==> config.mk <==
export PLATFORM = ihp-sg13g2
export DESIGN_NAME = regfile_sb
export DESIGN_NICKNAME = d
export VERILOG_FILES = /design/src/rtl/regfile_sb.sv
export SDC_FILE = /design/constraint.sdc
export NUM_CORES = 1
export LEC_CHECK = 0
export BUFFER_PORTS_ARGS = -buffer_cell sg13g2_buf_2
export CAP_MARGIN = 40
export CORE_ASPECT_RATIO = 1.1
export CORE_UTILIZATION = 40
export DETAILED_ROUTE_END_ITERATION = 10
export GPL_TIMING_DRIVEN = 0
export PLACE_DENSITY_LB_ADDON = 0.1
export SLEW_MARGIN = 20
export SYNTH_ARGS = -nofsm -noshare
export SYNTH_HDL_FRONTEND = slang
export SYNTH_SLANG_ARGS = --single-unit
==> constraint.sdc <==
create_clock -name clk -period 1.9 [get_ports clk]
set_clock_uncertainty 0.1 [all_clocks]
set_input_delay 0.19 -clock clk [delete_from_list [all_inputs] [get_ports clk]]
set_output_delay 0.19 -clock clk [all_outputs]
set_load 0.02 [all_outputs]
==> src/rtl/regfile_sb.sv <==
// Register file with pending scoreboard for decode-stage RAW hazard detection.
// Latency: writes commit on the clock edge; reads are registered (1 cycle), with write-to-read bypass.
// Backpressure: none; the block always accepts. rd_busy1/2 tell decode to stall on a pending source.
module regfile_sb #(
  parameter int                DATA_W    = 8,
  parameter int                ADDR_W    = 4,
  parameter logic [DATA_W-1:0] RESET_VAL = '0,
  parameter int                ZERO_REG  = 0
) (
  input  logic              clk,
  input  logic              rst_n,
  // decode read ports
  input  logic              rd_en,
  input  logic [ADDR_W-1:0] rd_addr1,
  input  logic [ADDR_W-1:0] rd_addr2,
  output logic [DATA_W-1:0] rd_data1,
  output logic [DATA_W-1:0] rd_data2,
  output logic              rd_busy1,
  output logic              rd_busy2,
  // write-back port
  input  logic              wr_en,
  input  logic [ADDR_W-1:0] wr_addr,
  input  logic [DATA_W-1:0] wr_data,
  // issue port: marks a destination as pending
  input  logic              issue_en,
  input  logic [ADDR_W-1:0] issue_addr,
  output logic              any_pending
);

  localparam int DEPTH = 1 << ADDR_W;
  localparam bit ZR    = (ZERO_REG != 0);

  logic [DATA_W-1:0] mem_q [DEPTH];
  logic [DATA_W-1:0] mem_d [DEPTH];
  logic [DEPTH-1:0]  pend_q;
  logic [DEPTH-1:0]  pend_d;
  logic [DEPTH-1:0]  pend_clr;   // pending after write-clear, before issue-set

  logic [DATA_W-1:0] rd_data1_q, rd_data1_d;
  logic [DATA_W-1:0] rd_data2_q, rd_data2_d;
  logic              rd_busy1_q, rd_busy1_d;
  logic              rd_busy2_q, rd_busy2_d;
  logic              any_pending_q, any_pending_d;

  logic              wr_ok;
  logic              iss_ok;

  // Next-state for storage, scoreboard and read registers. Reads observe
  // mem_d so a same-edge write is bypassed straight to the read port; busy
  // observes pend_clr so the consumer's own same-cycle issue is not seen.
  always_comb begin
    wr_ok         = wr_en && !(ZR && (wr_addr == '0));
    iss_ok        = issue_en && !(ZR && (issue_addr == '0));

    mem_d         = mem_q;
    if (wr_ok) begin
      mem_d[wr_addr] = wr_data;
    end

    pend_clr      = pend_q;
    if (wr_en) begin
      pend_clr[wr_addr] = 1'b0;
    end
    pend_d        = pend_clr;
    if (iss_ok) begin
      pend_d[issue_addr] = 1'b1;
    end

    rd_data1_d    = rd_data1_q;
    rd_data2_d    = rd_data2_q;
    rd_busy1_d    = rd_busy1_q;
    rd_busy2_d    = rd_busy2_q;
    if (rd_en) begin
      rd_data1_d  = (ZR && (rd_addr1 == '0)) ? '0 : mem_d[rd_addr1];
      rd_data2_d  = (ZR && (rd_addr2 == '0)) ? '0 : mem_d[rd_addr2];
      rd_busy1_d  = pend_clr[rd_addr1];
      rd_busy2_d  = pend_clr[rd_addr2];
    end

    any_pending_d = |pend_d;
  end

  // Storage array; register 0 resets to zero when it is hardwired.
  always_ff @(posedge clk or negedge rst_n) begin
    if (!rst_n) begin
      for (int i = 0; i < DEPTH; i++) begin
        mem_q[i] <= (ZR && (i == 0)) ? '0 : RESET_VAL;
      end
    end else begin
      mem_q <= mem_d;
    end
  end

  // Scoreboard and registered read-side outputs.
  always_ff @(posedge clk or negedge rst_n) begin
    if (!rst_n) begin
      pend_q        <= '0;
      rd_data1_q    <= '0;
      rd_data2_q    <= '0;
      rd_busy1_q    <= 1'b0;
      rd_busy2_q    <= 1'b0;
      any_pending_q <= 1'b0;
    end else begin
      pend_q        <= pend_d;
      rd_data1_q    <= rd_data1_d;
      rd_data2_q    <= rd_data2_d;
      rd_busy1_q    <= rd_busy1_d;
      rd_busy2_q    <= rd_busy2_d;
      any_pending_q <= any_pending_d;
    end
  end

  assign rd_data1    = rd_data1_q;
  assign rd_data2    = rd_data2_q;
  assign rd_busy1    = rd_busy1_q;
  assign rd_busy2    = rd_busy2_q;
  assign any_pending = any_pending_q;

endmodule

==> ihp-sg13g2_excerpts/config.mk <==
# Some lines of ihp-sg13g2/config.mk
# A value set with ?= is a default, which the design's own settings replace.
export DONT_USE_CELLS += \
sg13g2_lgcp_1 \
sg13g2_sighold \
sg13g2_slgcp_1 \
sg13g2_dfrbp_2
export IO_PLACER_V ?= Metal2
export IO_PLACER_H ?= Metal3
export MIN_ROUTING_LAYER    ?= Metal2
export MAX_ROUTING_LAYER    ?= Metal5
==> ihp-sg13g2_excerpts/tech.lef <==
# Some lines of ihp-sg13g2/lef/sg13g2_tech.lef
LAYER Metal1
  TYPE ROUTING ;
  DIRECTION HORIZONTAL ;
  PITCH 0.42 ;
  WIDTH 0.16 ;
END Metal1
LAYER Metal2
  TYPE ROUTING ;
  DIRECTION VERTICAL ;
  PITCH 0.48 ;
  WIDTH 0.20 ;
END Metal2
LAYER Metal3
  TYPE ROUTING ;
  DIRECTION HORIZONTAL ;
  PITCH 0.42 ;
  WIDTH 0.20 ;
END Metal3
LAYER Metal4
  TYPE ROUTING ;
  DIRECTION VERTICAL ;
  PITCH 0.48 ;
  WIDTH 0.20 ;
END Metal4
LAYER Metal5
  TYPE ROUTING ;
  DIRECTION HORIZONTAL ;
  PITCH 0.42 ;
  WIDTH 0.20 ;
END Metal5
# Some lines of ihp-sg13g2/lef/sg13g2_stdcell.lef
SITE CoreSite
  CLASS CORE ;
  SIZE 0.48 BY 3.78 ;
END CoreSite
==> ihp-sg13g2_excerpts/setRC.tcl <==
# Some lines of ihp-sg13g2/setRC.tcl
# Resistance in kohm and capacitance in pF, per um of wire. Final timing uses extracted values instead.
set_layer_rc -layer Metal2 -resistance 2.53519E-03 -capacitance 1.69121E-04
set_layer_rc -layer Metal3 -resistance 1.54329E-03 -capacitance 1.82832E-04
set_layer_rc -layer Metal4 -resistance 6.31424E-04 -capacitance 1.66454E-04
set_layer_rc -layer Metal5 -resistance 6.84051E-04 -capacitance 8.57431E-05
set_wire_rc -signal -resistance 2.07259E-03 -capacitance 1.73072E-04
set_wire_rc -clock -resistance 2.48603E-03 -capacitance 1.44812E-04
==> ihp-sg13g2_excerpts/cells.lib <==
/* An excerpt, not the whole library; the values are those that the flow read. It holds, for a
   selection of cell families, the type with the most instances after synthesis of the first run. It
   also covers part of the worst setup path after synthesis of the first run. Delay tables are given
   for some arcs of that path, cut to the rows and columns near its slews and loads. Of an arc's
   conditions, only those that set its delay on the path are kept. Everything else is left out. */
/* ihp-sg13g2/lib/sg13g2_stdcell_typ_1p20V_25C.lib */
library (sg13g2_stdcell_typ_1p20V_25C) {
  delay_model : table_lookup;
  capacitive_load_unit (1,pf);
  leakage_power_unit : "1pW";
  time_unit : "1ns";
  voltage_unit : "1V";
  nom_temperature : 25;
  nom_voltage : 1.2;
  operating_conditions (sg13g2_stdcell_typ_1p20V_25C) {
    process : 1;
    temperature : 25;
    voltage : 1.2;
  }
  lu_table_template (TIMING_DELAY_7x7ds1) {
    variable_1 : input_net_transition;
    variable_2 : total_output_net_capacitance;
  }
  cell (sg13g2_a221oi_1) {
    area : 14.5152;
    pin (Y) {
      direction : "output";
      function : "!((A1*A2)+(B1*B2)+C1)";
      max_capacitance : 0.3;
      timing () {
        related_pin : "B2";
        timing_sense : negative_unate;
        timing_type : combinational;
        when : "(A1 * !A2 * B1 * !C1)";
        cell_rise (TIMING_DELAY_7x7ds1) {
          index_1 ("0.0186, 0.0966, 0.174");
          index_2 ("0.001, 0.0234");
          values ( \
            "0.107336, 0.3069", \
            "0.136267, 0.33759", \
            "0.157489, 0.364341" \
          );
        }
      }
    }
    pin (A1) {
      direction : "input";
      capacitance : 0.00296655;
    }
    pin (A2) {
      direction : "input";
      capacitance : 0.00300247;
    }
    pin (B1) {
      direction : "input";
      capacitance : 0.00292453;
    }
    pin (B2) {
      direction : "input";
      capacitance : 0.00302059;
    }
    pin (C1) {
      direction : "input";
      capacitance : 0.0028559;
    }
  }
  cell (sg13g2_buf_4) {
    area : 14.5152;
    pin (X) {
      direction : "output";
      function : "A";
      max_capacitance : 1.2;
      timing () {
        related_pin : "A";
        timing_sense : positive_unate;
        timing_type : combinational;
        cell_rise (TIMING_DELAY_7x7ds1) {
          index_1 ("0.0186, 0.0966");
          index_2 ("0.001, 0.0936");
          values ( \
            "0.0708627, 0.146472", \
            "0.112562, 0.189354" \
          );
        }
      }
    }
    pin (A) {
      direction : "input";
      capacitance : 0.00370215;
    }
  }
  cell (sg13g2_dfrbpq_1) {
    area : 48.9888;
    cell_leakage_power : 510.516;
    pin (Q) {
      direction : "output";
      function : "IQ";
      max_capacitance : 0.3;
    }
    pin (CLK) {
      direction : "input";
      capacitance : 0.00276968;
    }
    pin (D) {
      direction : "input";
      capacitance : 0.00141962;
    }
    pin (RESET_B) {
      direction : "input";
      capacitance : 0.00508666;
    }
    ff (IQ,IQN) {
      clear : "RESET_B'";
      clocked_on : "CLK";
      next_state : "D";
    }
  }
  cell (sg13g2_mux2_1) {
    area : 18.144;
    cell_leakage_power : 246.339;
    pin (X) {
      direction : "output";
      function : "(!S*A0)+(S*A1)";
      max_capacitance : 0.3;
      timing () {
        related_pin : "A1";
        timing_sense : positive_unate;
        timing_type : combinational;
        cell_fall (TIMING_DELAY_7x7ds1) {
          index_1 ("0.0186, 0.0966");
          index_2 ("0.001, 0.0234, 0.039");
          values ( \
            "0.0969935, 0.171768, 0.209285", \
            "0.128675, 0.204437, 0.242149" \
          );
        }
      }
    }
    pin (A0) {
      direction : "input";
      capacitance : 0.00278055;
    }
    pin (A1) {
      direction : "input";
      capacitance : 0.00288461;
    }
    pin (S) {
      direction : "input";
      capacitance : 0.00505031;
    }
  }
  cell (sg13g2_nand3_1) {
    area : 9.072;
    pin (Y) {
      direction : "output";
      function : "!(A*B*C)";
      max_capacitance : 0.3;
      timing () {
        related_pin : "C";
        timing_sense : negative_unate;
        timing_type : combinational;
        cell_fall (TIMING_DELAY_7x7ds1) {
          index_1 ("0.0186, 0.0966");
          index_2 ("0.001, 0.0234");
          values ( \
            "0.0571511, 0.192513", \
            "0.0828929, 0.223763" \
          );
        }
      }
    }
    pin (A) {
      direction : "input";
      capacitance : 0.00287977;
    }
    pin (B) {
      direction : "input";
      capacitance : 0.00300949;
    }
    pin (C) {
      direction : "input";
      capacitance : 0.00297917;
    }
  }
  cell (sg13g2_nand4_1) {
    area : 10.8864;
    pin (Y) {
      direction : "output";
      function : "!(A*B*C*D)";
      max_capacitance : 0.3;
      timing () {
        related_pin : "D";
        timing_sense : negative_unate;
        timing_type : combinational;
        cell_fall (TIMING_DELAY_7x7ds1) {
          index_1 ("0.0966, 0.174, 0.3294");
          index_2 ("0.001, 0.0234");
          values ( \
            "0.108794, 0.289985", \
            "0.1265, 0.313436", \
            "0.15249, 0.354015" \
          );
        }
      }
    }
    pin (A) {
      direction : "input";
      capacitance : 0.00287103;
    }
    pin (B) {
      direction : "input";
      capacitance : 0.00301034;
    }
    pin (C) {
      direction : "input";
      capacitance : 0.00302907;
    }
    pin (D) {
      direction : "input";
      capacitance : 0.00299934;
    }
  }
  cell (sg13g2_nor2_2) {
    area : 10.8864;
    pin (Y) {
      direction : "output";
      function : "!(A+B)";
      max_capacitance : 0.3;
      timing () {
        related_pin : "A";
        timing_sense : negative_unate;
        timing_type : combinational;
        cell_rise (TIMING_DELAY_7x7ds1) {
          index_1 ("0.0186, 0.0966");
          index_2 ("0.001, 0.0234");
          values ( \
            "0.0393946, 0.106203", \
            "0.0627281, 0.136898" \
          );
        }
      }
    }
    pin (A) {
      direction : "input";
      capacitance : 0.00580332;
    }
    pin (B) {
      direction : "input";
      capacitance : 0.00560432;
    }
  }
  cell (sg13g2_o21ai_1) {
    area : 9.072;
    cell_leakage_power : 126.64;
    pin (Y) {
      direction : "output";
      function : "!((A1+A2)*B1)";
      max_capacitance : 0.3;
    }
    pin (A1) {
      direction : "input";
      capacitance : 0.00337155;
    }
    pin (A2) {
      direction : "input";
      capacitance : 0.0033406;
    }
    pin (B1) {
      direction : "input";
      capacitance : 0.00320963;
    }
  }
}
Use of the excerpt's cells after synthesis of the first run
Instances and area: dfrbpq_1 (count 163, area 7985.2 um^2); o21ai_1 (count 113, area 1025.1 um^2); mux2_1 (count 111, area 2014.0 um^2); nand3_1 (count 39, area 353.8 um^2); a221oi_1 (count 36, area 522.5 um^2); buf_4 (count 24, area 348.4 um^2); nand4_1 (count 18, area 196.0 um^2); nor2_2 (count 2, area 21.8 um^2); types not in the excerpt (33) (count 667, area 6559.7 um^2); total (count 1173, area 19026.5 um^2).

Cell delays on the worst setup path before layout of the first run
OpenSTA, ideal clock, no wires.

Kind: in2reg. Arrival at the input port: 0.1900 ns.

Arc by arc: buf_8 (arc A to X, edge in and out rise to rise, input slew 0.0000 ns, fanout 10, load capacitance 0.0360 pF, arc delay 0.0605 ns); nand3_1 (arc C to Y, edge in and out rise to fall, input slew 0.0305 ns, fanout 1, load capacitance 0.0026 pF, arc delay 0.0706 ns); buf_2 (arc A to X, edge in and out fall to fall, input slew 0.0485 ns, fanout 5, load capacitance 0.0183 pF, arc delay 0.0984 ns); nor2_2 (arc A to Y, edge in and out fall to rise, input slew 0.0416 ns, fanout 5, load capacitance 0.0172 pF, arc delay 0.0961 ns); buf_4 (arc A to X, edge in and out rise to rise, input slew 0.0900 ns, fanout 10, load capacitance 0.0381 pF, arc delay 0.1397 ns); mux2_1 (arc S to X, edge in and out rise to fall, input slew 0.0564 ns, fanout 3, load capacitance 0.0071 pF, arc delay 0.1728 ns); mux2_1 (arc A1 to X, edge in and out fall to fall, input slew 0.0482 ns, fanout 1, load capacitance 0.0030 pF, arc delay 0.1156 ns); a221oi_1 (arc B2 to Y, edge in and out fall to rise, input slew 0.0359 ns, fanout 1, load capacitance 0.0031 pF, arc delay 0.1327 ns); nand4_1 (arc D to Y, edge in and out rise to fall, input slew 0.1095 ns, fanout 1, load capacitance 0.0014 pF, arc delay 0.1152 ns).

Data arrival time: 1.1917 ns. Required time: 1.6675 ns. Setup slack: 0.4758 ns.

==> out/qor.txt, run 1 <==
Worst min-delay path class -> primary input to register
Compound-Gate Fraction of Synth Area -> 13.5%
DP Area -> 20,200 um^2
Simple-gate share of the synthesized area -> 22.2%
Initial DRC Count -> 1,143
Worst Max-Slew Pin Slew -> 687 ps
Final Hold Violating Endpoints -> 0
Post-layout util -> 47.1%
Worst setup endpoint -> rd_data2[6]$_DFFE_PN0P_
Overall routed net length -> 71,400 um
R2R cell count -> 7
Reg2reg start -> mem_q[13]$_DFF_PN0_
Vias in the first global route -> 10.8k
Minimum clock period -> 1910 ps
Initial antenna violation count -> 0
Max-fanout violation count -> 1
Worst EP arrival -> 1990 ps
Status -> finished with violations
Finished Cell Area -> 22,100 um^2
ANT nets after route -> 0
Hold Path Stages -> 3
Share of cells above drive strength 1 -> 15.8%
Critical path cell sequence -> buf_2 > buf_2 > buf_1 > inv_1 > buf_2 > buf_2 > buf_2 > buf_2 > a21oi_1 > a21o_1 > a221oi_1
Die width -> 243 um
Syn nets -> 1,202
CP max stage delay -> 270 ps
Worst EP required -> 1980 ps
FILL cells -> 2,819
Final #Nets -> 1,424
CTS tree -> built
Rows -> 60
Htree depth -> 5
Clock buffer count from CTS -> 49
Register area share after synthesis -> 42.0%
Critical Path Most Common Cell -> buf_2
N_diodes -> 0
Reg2reg end -> rd_data1[5]$_DFFE_PN0P_
Switching Power -> 0.00265 W
P_int -> 0.00888 W
Sw Share -> 23.0%
Max Clk Rate -> 523 MHz
Final setup fails -> 1
Commonest cells after routing, fill and taps aside -> dfrbpq_1, buf_1, o21ai_1
Global route overflow -> 0
First-pass DRT Iterations -> 5
Worst setup path startpoint -> rd_addr2[2]
Longest Clk Path Bufs -> 3
Total Power -> 0.0115 W
Final weighted congestion of routability-driven global placement -> 0.544
Critical Path End Type -> register
Main synth FF type -> dfrbpq_1
Peak supply drop -> 7550 uV
Worst R2R Setup Slack -> 480 ps
Worst-Skew Late Latency -> 380 ps
Vias -> 11.2k
Initial core utilization -> 40.5%
Slew Viols, Final -> 0
Flops & latches, synth -> 163
Largest family of logic cells by synthesized area -> simple AND/OR/NAND/NOR gates
Post-Place Worst Slack -> -972 ps
# DRC -> 0
Hold WS -> 37.7 ps
Core area -> 47,000 um^2
Tap cells -> 0
Largest net degree at the start of global routing -> 17
Total track usage -> 14.7%
Clk pin slew, worst setup/hold paths -> 30 ps
Violated checks -> fanout limit, setup timing
Port Buffers -> 34
I/O pin total -> 48
Worst setup SP type -> primary input
Setup WS post-layout -> -12.6 ps
Cell variety after synth -> 41
Num Clock Sinks -> 163
Max Cap Viol -> 0
P per Cell Area -> 521 nW/um^2
Beginning of the worst hold path -> issue_addr[0]
Commonest non-fill, non-tap cell in the layout -> dfrbpq_1
DR vias/cell -> 7.99
Post-synthesis mux area share -> 13.7%
Synth Cell Area -> 19,000 um^2
Critical path type -> primary input to register
XOR/XNOR Fraction of Synth Area -> 0.458%
Reg power frac -> 50.4%
Avg Synthesized Cell Area -> 16.2 um^2
Clock root buffer -> buf_8
Leakage -> 1690 nW
Combinational share of power -> 16.8%
Synthesis warning total -> 1
Die H -> 264 um
Clock power frac -> 32.8%
Final HPWL DP -> 55,400 um
Share of the clock period used by the worst path -> 101%
CP max-delay cell -> a221oi_1
Peak fanout along the critical path -> 8
Area Overhead vs Synth -> 16.4%
Die ar. -> 64,100 um^2
WL/cell -> 51.2 um
First-pass GRT wire length -> 97,600 um
Cells after synthesis -> 1,173
Slew headroom -> 72.6%
==> layout make-up <==
type,instances,area [um^2],share of cell area [%]
Clock buffer,49,1500,6.79
Sequential cell,163,7990,36.1
Timing Repair Buffer,171,1550,7.00
Inverter,31,180,0.811
Buffer,117,1390,6.26
Clock inverter,3,16.3,0.0738
Multi-Input combinational cell,862,9520,43.0
==> synthesized netlist by cell type, types with 24 or more instances <==
master	number	area, um^2
inv_1	27	147
nand2_1	104	755
a22oi_1	30	325
nor3_1	74	671
nor2_1	111	806
mux2_1	111	2010
dfrbpq_1	163	7990
a21oi_1	59	535
nor4_1	28	305
nand2b_1	27	245
nand3_1	39	354
o21ai_1	113	1030
nor2b_1	26	236
a221oi_1	36	523
buf_2	30	272
buf_1	50	363
buf_4	24	348
==> metal layers <==
metal / GRT usage (%) / up-vias / wire length, um
Metal5: 0.383 / - / 611
Metal4: 3.65 / 57 / 9570
Metal3: 23.0 / 896 / 31400
Metal2: 32.9 / 5409 / 29900
Metal1: - / 4798 / -
==> cell families after synthesis <==
logic type	count (synthesis)
mux	127
buf+inv	148
compound gates	251
flops	163
simple gates	478
xor+xnor	6
==> per-stage QoR <==
| step | instances | setup TNS [ps] |
|---|---|---|
| floorplan | 1173 | 0 |
| global placement | 1207 | -124100 |
| detailed placement | 1325 | -21530 |
| CTS | 1390 | -6.57 |
| global route | 1396 | -5.36 |
| finish | 1396 | -12.6 |
==> power groups by stage <==
| stage | combinational [W] | sequential [W] | clock (W) |
|---|---|---|---|
| 2_1_floorplan | 0.00118 | 0.00579 | 0 |
| 3_3_place_gp | 0.00176 | 0.00587 | 0 |
| 3_5_place_dp | 0.00185 | 0.00584 | 0 |
| 4_1_cts | 0.00187 | 0.00581 | 0.00374 |
| 5_1_grt | 0.00207 | 0.00586 | 0.00390 |
| 6_report | 0.00193 | 0.00582 | 0.00378 |
==> worst max-delay path: cells and delay by family <==
family,cells,cell delay [ps]
buffers and inverters,8,1280
AOI/OAI and AO/OA,3,510
==> registers in the layout, indices dropped and copies added, names as in the netlist <==
signal,cells
mem_q,128
pend_q,16
rd_data1,8
rd_data2,8
any_pending,1
rd_busy1,1
rd_busy2,1
==> worst min-delay path by stage <==
stage / to / slack (ps)
after floorplan: mem_q[126]$_DFF_PN0_ / 170
after global placement: mem_q[94]$_DFF_PN0_ / 190
after detailed placement: mem_q[94]$_DFF_PN0_ / 190
after CTS: pend_q[3]$_DFF_PN0_ / 10
after global routing: pend_q[3]$_DFF_PN0_ / 20
final: pend_q[3]$_DFF_PN0_ / 40
==> repair_timing <==
item | 4_1_cts | 5_1_grt
hold endpoints to repair | 12 | 0
setup buffers | 6 | 6
hold buffers | 7 | 0
pin swaps | 2 | 6
resized for setup | 32 | 30
endpoints found under the setup margin | 29 | 16
No activity file was read; power rests on OpenSTA's default activity.
==> inputs of run 2 (changes only) <==
- ABC_CLOCK_PERIOD_IN_PS: not set -> 1900
- CORE_ASPECT_RATIO: 1.1 -> not set
==> out/qor.txt, run 2 (same netlist as run 1, synthesis figures left out) <==
Leakage -> 1680 nW (-0.17%)
Critical Path End Type -> register
Longest Clk Path Bufs -> 3 (unchanged)
N_diodes -> 0 (unchanged)
P per Cell Area -> 521 nW/um^2 (about the same)
Final weighted congestion of routability-driven global placement -> 0.528 (-2.9%)
GRT busiest layer -> Metal2
Final setup fails -> 1 (unchanged)
I/O pin total -> 48 (unchanged)
Metal3 Use GR -> 23.3% (+0.30 points)
Multi-input logic area -> 9520 um^2 (unchanged)
Metal4 GRT Util -> 2.63% (-1.0 points)
ANT nets after route -> 0 (unchanged)
Vias -> 11.0k (-1.2%)
Hold WS -> 21.7 ps (-16.0 ps)
CTS tree -> built
Violated checks -> fanout limit, setup timing
Critical path type -> primary input to register
Clock buffer count from CTS -> 49 (unchanged)
First-pass GRT wire length -> 95,900 um (-1.7%)
Num Clock Sinks -> 163 (unchanged)
Area Overhead vs Synth -> 15.8%
Max Clk Rate -> 524 MHz (+0.23%)
WL/cell -> 50.4 um (-1.5%)
Global Route Metal2 Usage -> 31.6% (-1.3 points)
Minimum clock period -> 1910 ps (-4.32 ps)
FF+latch area -> 7990 um^2 (unchanged)
FILL cells -> 2,805 (-0.50%)
Setup WS post-layout -> -8.31 ps (+4.32 ps)
Die width -> 253 um (+4.2%)
Initial core utilization -> 40.6% (+0.16 points)
Total Negative Setup Slacks -> -8.31 ps (+4.32 ps)
Clk pin slew, worst setup/hold paths -> 30 ps (about the same)
Final Hold Violating Endpoints -> 0 (unchanged)
# DRC -> 0 (unchanged)
Worst setup SP type -> primary input
Vias in the first global route -> 10.6k (-2.1%)
Global route overflow -> 0 (unchanged)
Tap cells -> 0 (unchanged)
Commonest cells after routing, fill and taps aside -> dfrbpq_1, buf_1, o21ai_1
Initial DRC Count -> 1,148 (+0.44%)
Overall routed net length -> 70,100 um (-1.9%)
Final HPWL DP -> 55,100 um (-0.49%)
Total Power -> 0.0115 W (-0.51%)
Die H -> 253 um (-4.0%)
Worst Max-Slew Pin Slew -> 554 ps (-133 ps)
Peak fanout along the critical path -> 8 (unchanged)
Status -> finished with violations
Clock root buffer -> buf_8
Worst EP required -> 2020 ps (+40 ps)
Share of cells above drive strength 1 -> 15.6% (-0.15 points)
Total track usage -> 14.1% (-0.51 points)
Final #Nets -> 1,418 (-0.42%)
RSZ-0062 raised after global routing -> false
Share of the clock period used by the worst path -> 100% (-0.23 points)
Die ar. -> 64,100 um^2 (about the same)
Largest net degree at the start of global routing -> 17 (unchanged)
Core area -> 46,800 um^2 (-0.38%)
Worst EP arrival -> 2030 ps (+40 ps)
Max Cap Viol -> 0 (unchanged)
Initial antenna violation count -> 0 (unchanged)
Worst min-delay path class -> primary input to register
Peak supply drop -> 4340 uV (-43%)
Slew headroom -> 77.9% (+5.3 points)
Commonest non-fill, non-tap cell in the layout -> dfrbpq_1
First-pass DRT Iterations -> 5 (unchanged)
Htree depth -> 5 (unchanged)
Max-fanout violation count -> 1 (unchanged)
Slew Viols, Final -> 0 (unchanged)
Largest regs -> mem_q (128), pend_q (16)
Max reg flops -> 128 (unchanged)
Reg with most FFs -> mem_q
DR vias/cell -> 7.93 (-0.77%)
Rows -> 57 (-5.0%)
Worst-Skew Late Latency -> 380 ps (about the same)
Port Buffers -> 34 (unchanged)
==> run 2: changes by cell type in the layout (fill, tap and decap cells not counted) <==
cell and delta:
buf_2 +7, buf_1 -3, buf_4 -10
==> run 2: metrics by stage <==
step	setup slack (ps)	std cells	util [%]	cell area, um^2
2_1_floorplan	476	1173	-	19000
3_3_place_gp	-832	1207	41.3	19300
3_5_place_dp	-897	1326	43.1	20200
4_1_cts	0.420	1388	46.9	22000
5_1_grt	1.60	1390	47.0	22000
6_report	-8.31	1390	47.0	22000
==> run 2: where the power goes <==
part | internal (W) | total [W] | switching [W]
clock | 0.00250 | 0.00373 | 0.00123
sequential | 0.00557 | 0.00581 | 0.000248
combinational | 0.000805 | 0.00193 | 0.00112
total | 0.00887 | 0.0115 | 0.00260
==> run 2: worst paths after layout <==
kind	start	to	slack, ps	depth (start not counted)
min	issue_addr[0]	pend_q[3]$_DFF_PN0_	20	3
max in group asynchronous	rst_n	mem_q[42]$_DFF_PN0_	720	5
max	rd_addr1[0]	rd_data1[6]$_DFFE_PN0P_	-8	11
max reg2reg	mem_q[13]$_DFF_PN0_	rd_data1[5]$_DFFE_PN0P_	570	7
min reg2reg	mem_q[94]$_DFF_PN0_	mem_q[94]$_DFF_PN0_	200	2
min in group asynchronous	rst_n	mem_q[56]$_DFF_PN0_	260	3
==> run 2: repair_timing <==
item	CTS	global route
endpoints found under the hold margin	12	0
pin swaps	3	5
hold buffers	7	0
endpoints found under the setup margin	22	14
resized for setup	25	24
setup buffers	3	2
==> run 2: critical path, cell delays in order <==
cell	delay, ps
buf_2	70
buf_2	100
buf_1	160
inv_1	110
buf_2	150
buf_1	240
buf_1	210
buf_2	250
a22oi_1	170
a221oi_1	200
a221oi_1	180
==> run 2: layout make-up <==
type	count	area share (%)
Buffer	117	6.29
Sequential cell	163	36.2
Timing Repair Buffer	165	6.56
Multi-Input combinational cell	862	43.2
Inverter	31	0.815
Clock buffer	49	6.83
Clock inverter	3	0.0741
==> run 2: metal layers <==
metal | wire [um] | share of wire, %
Metal2 | 29300 | 42
Metal3 | 32000 | 46
Metal4 | 8290 | 12
Metal5 | 507 | 0.72
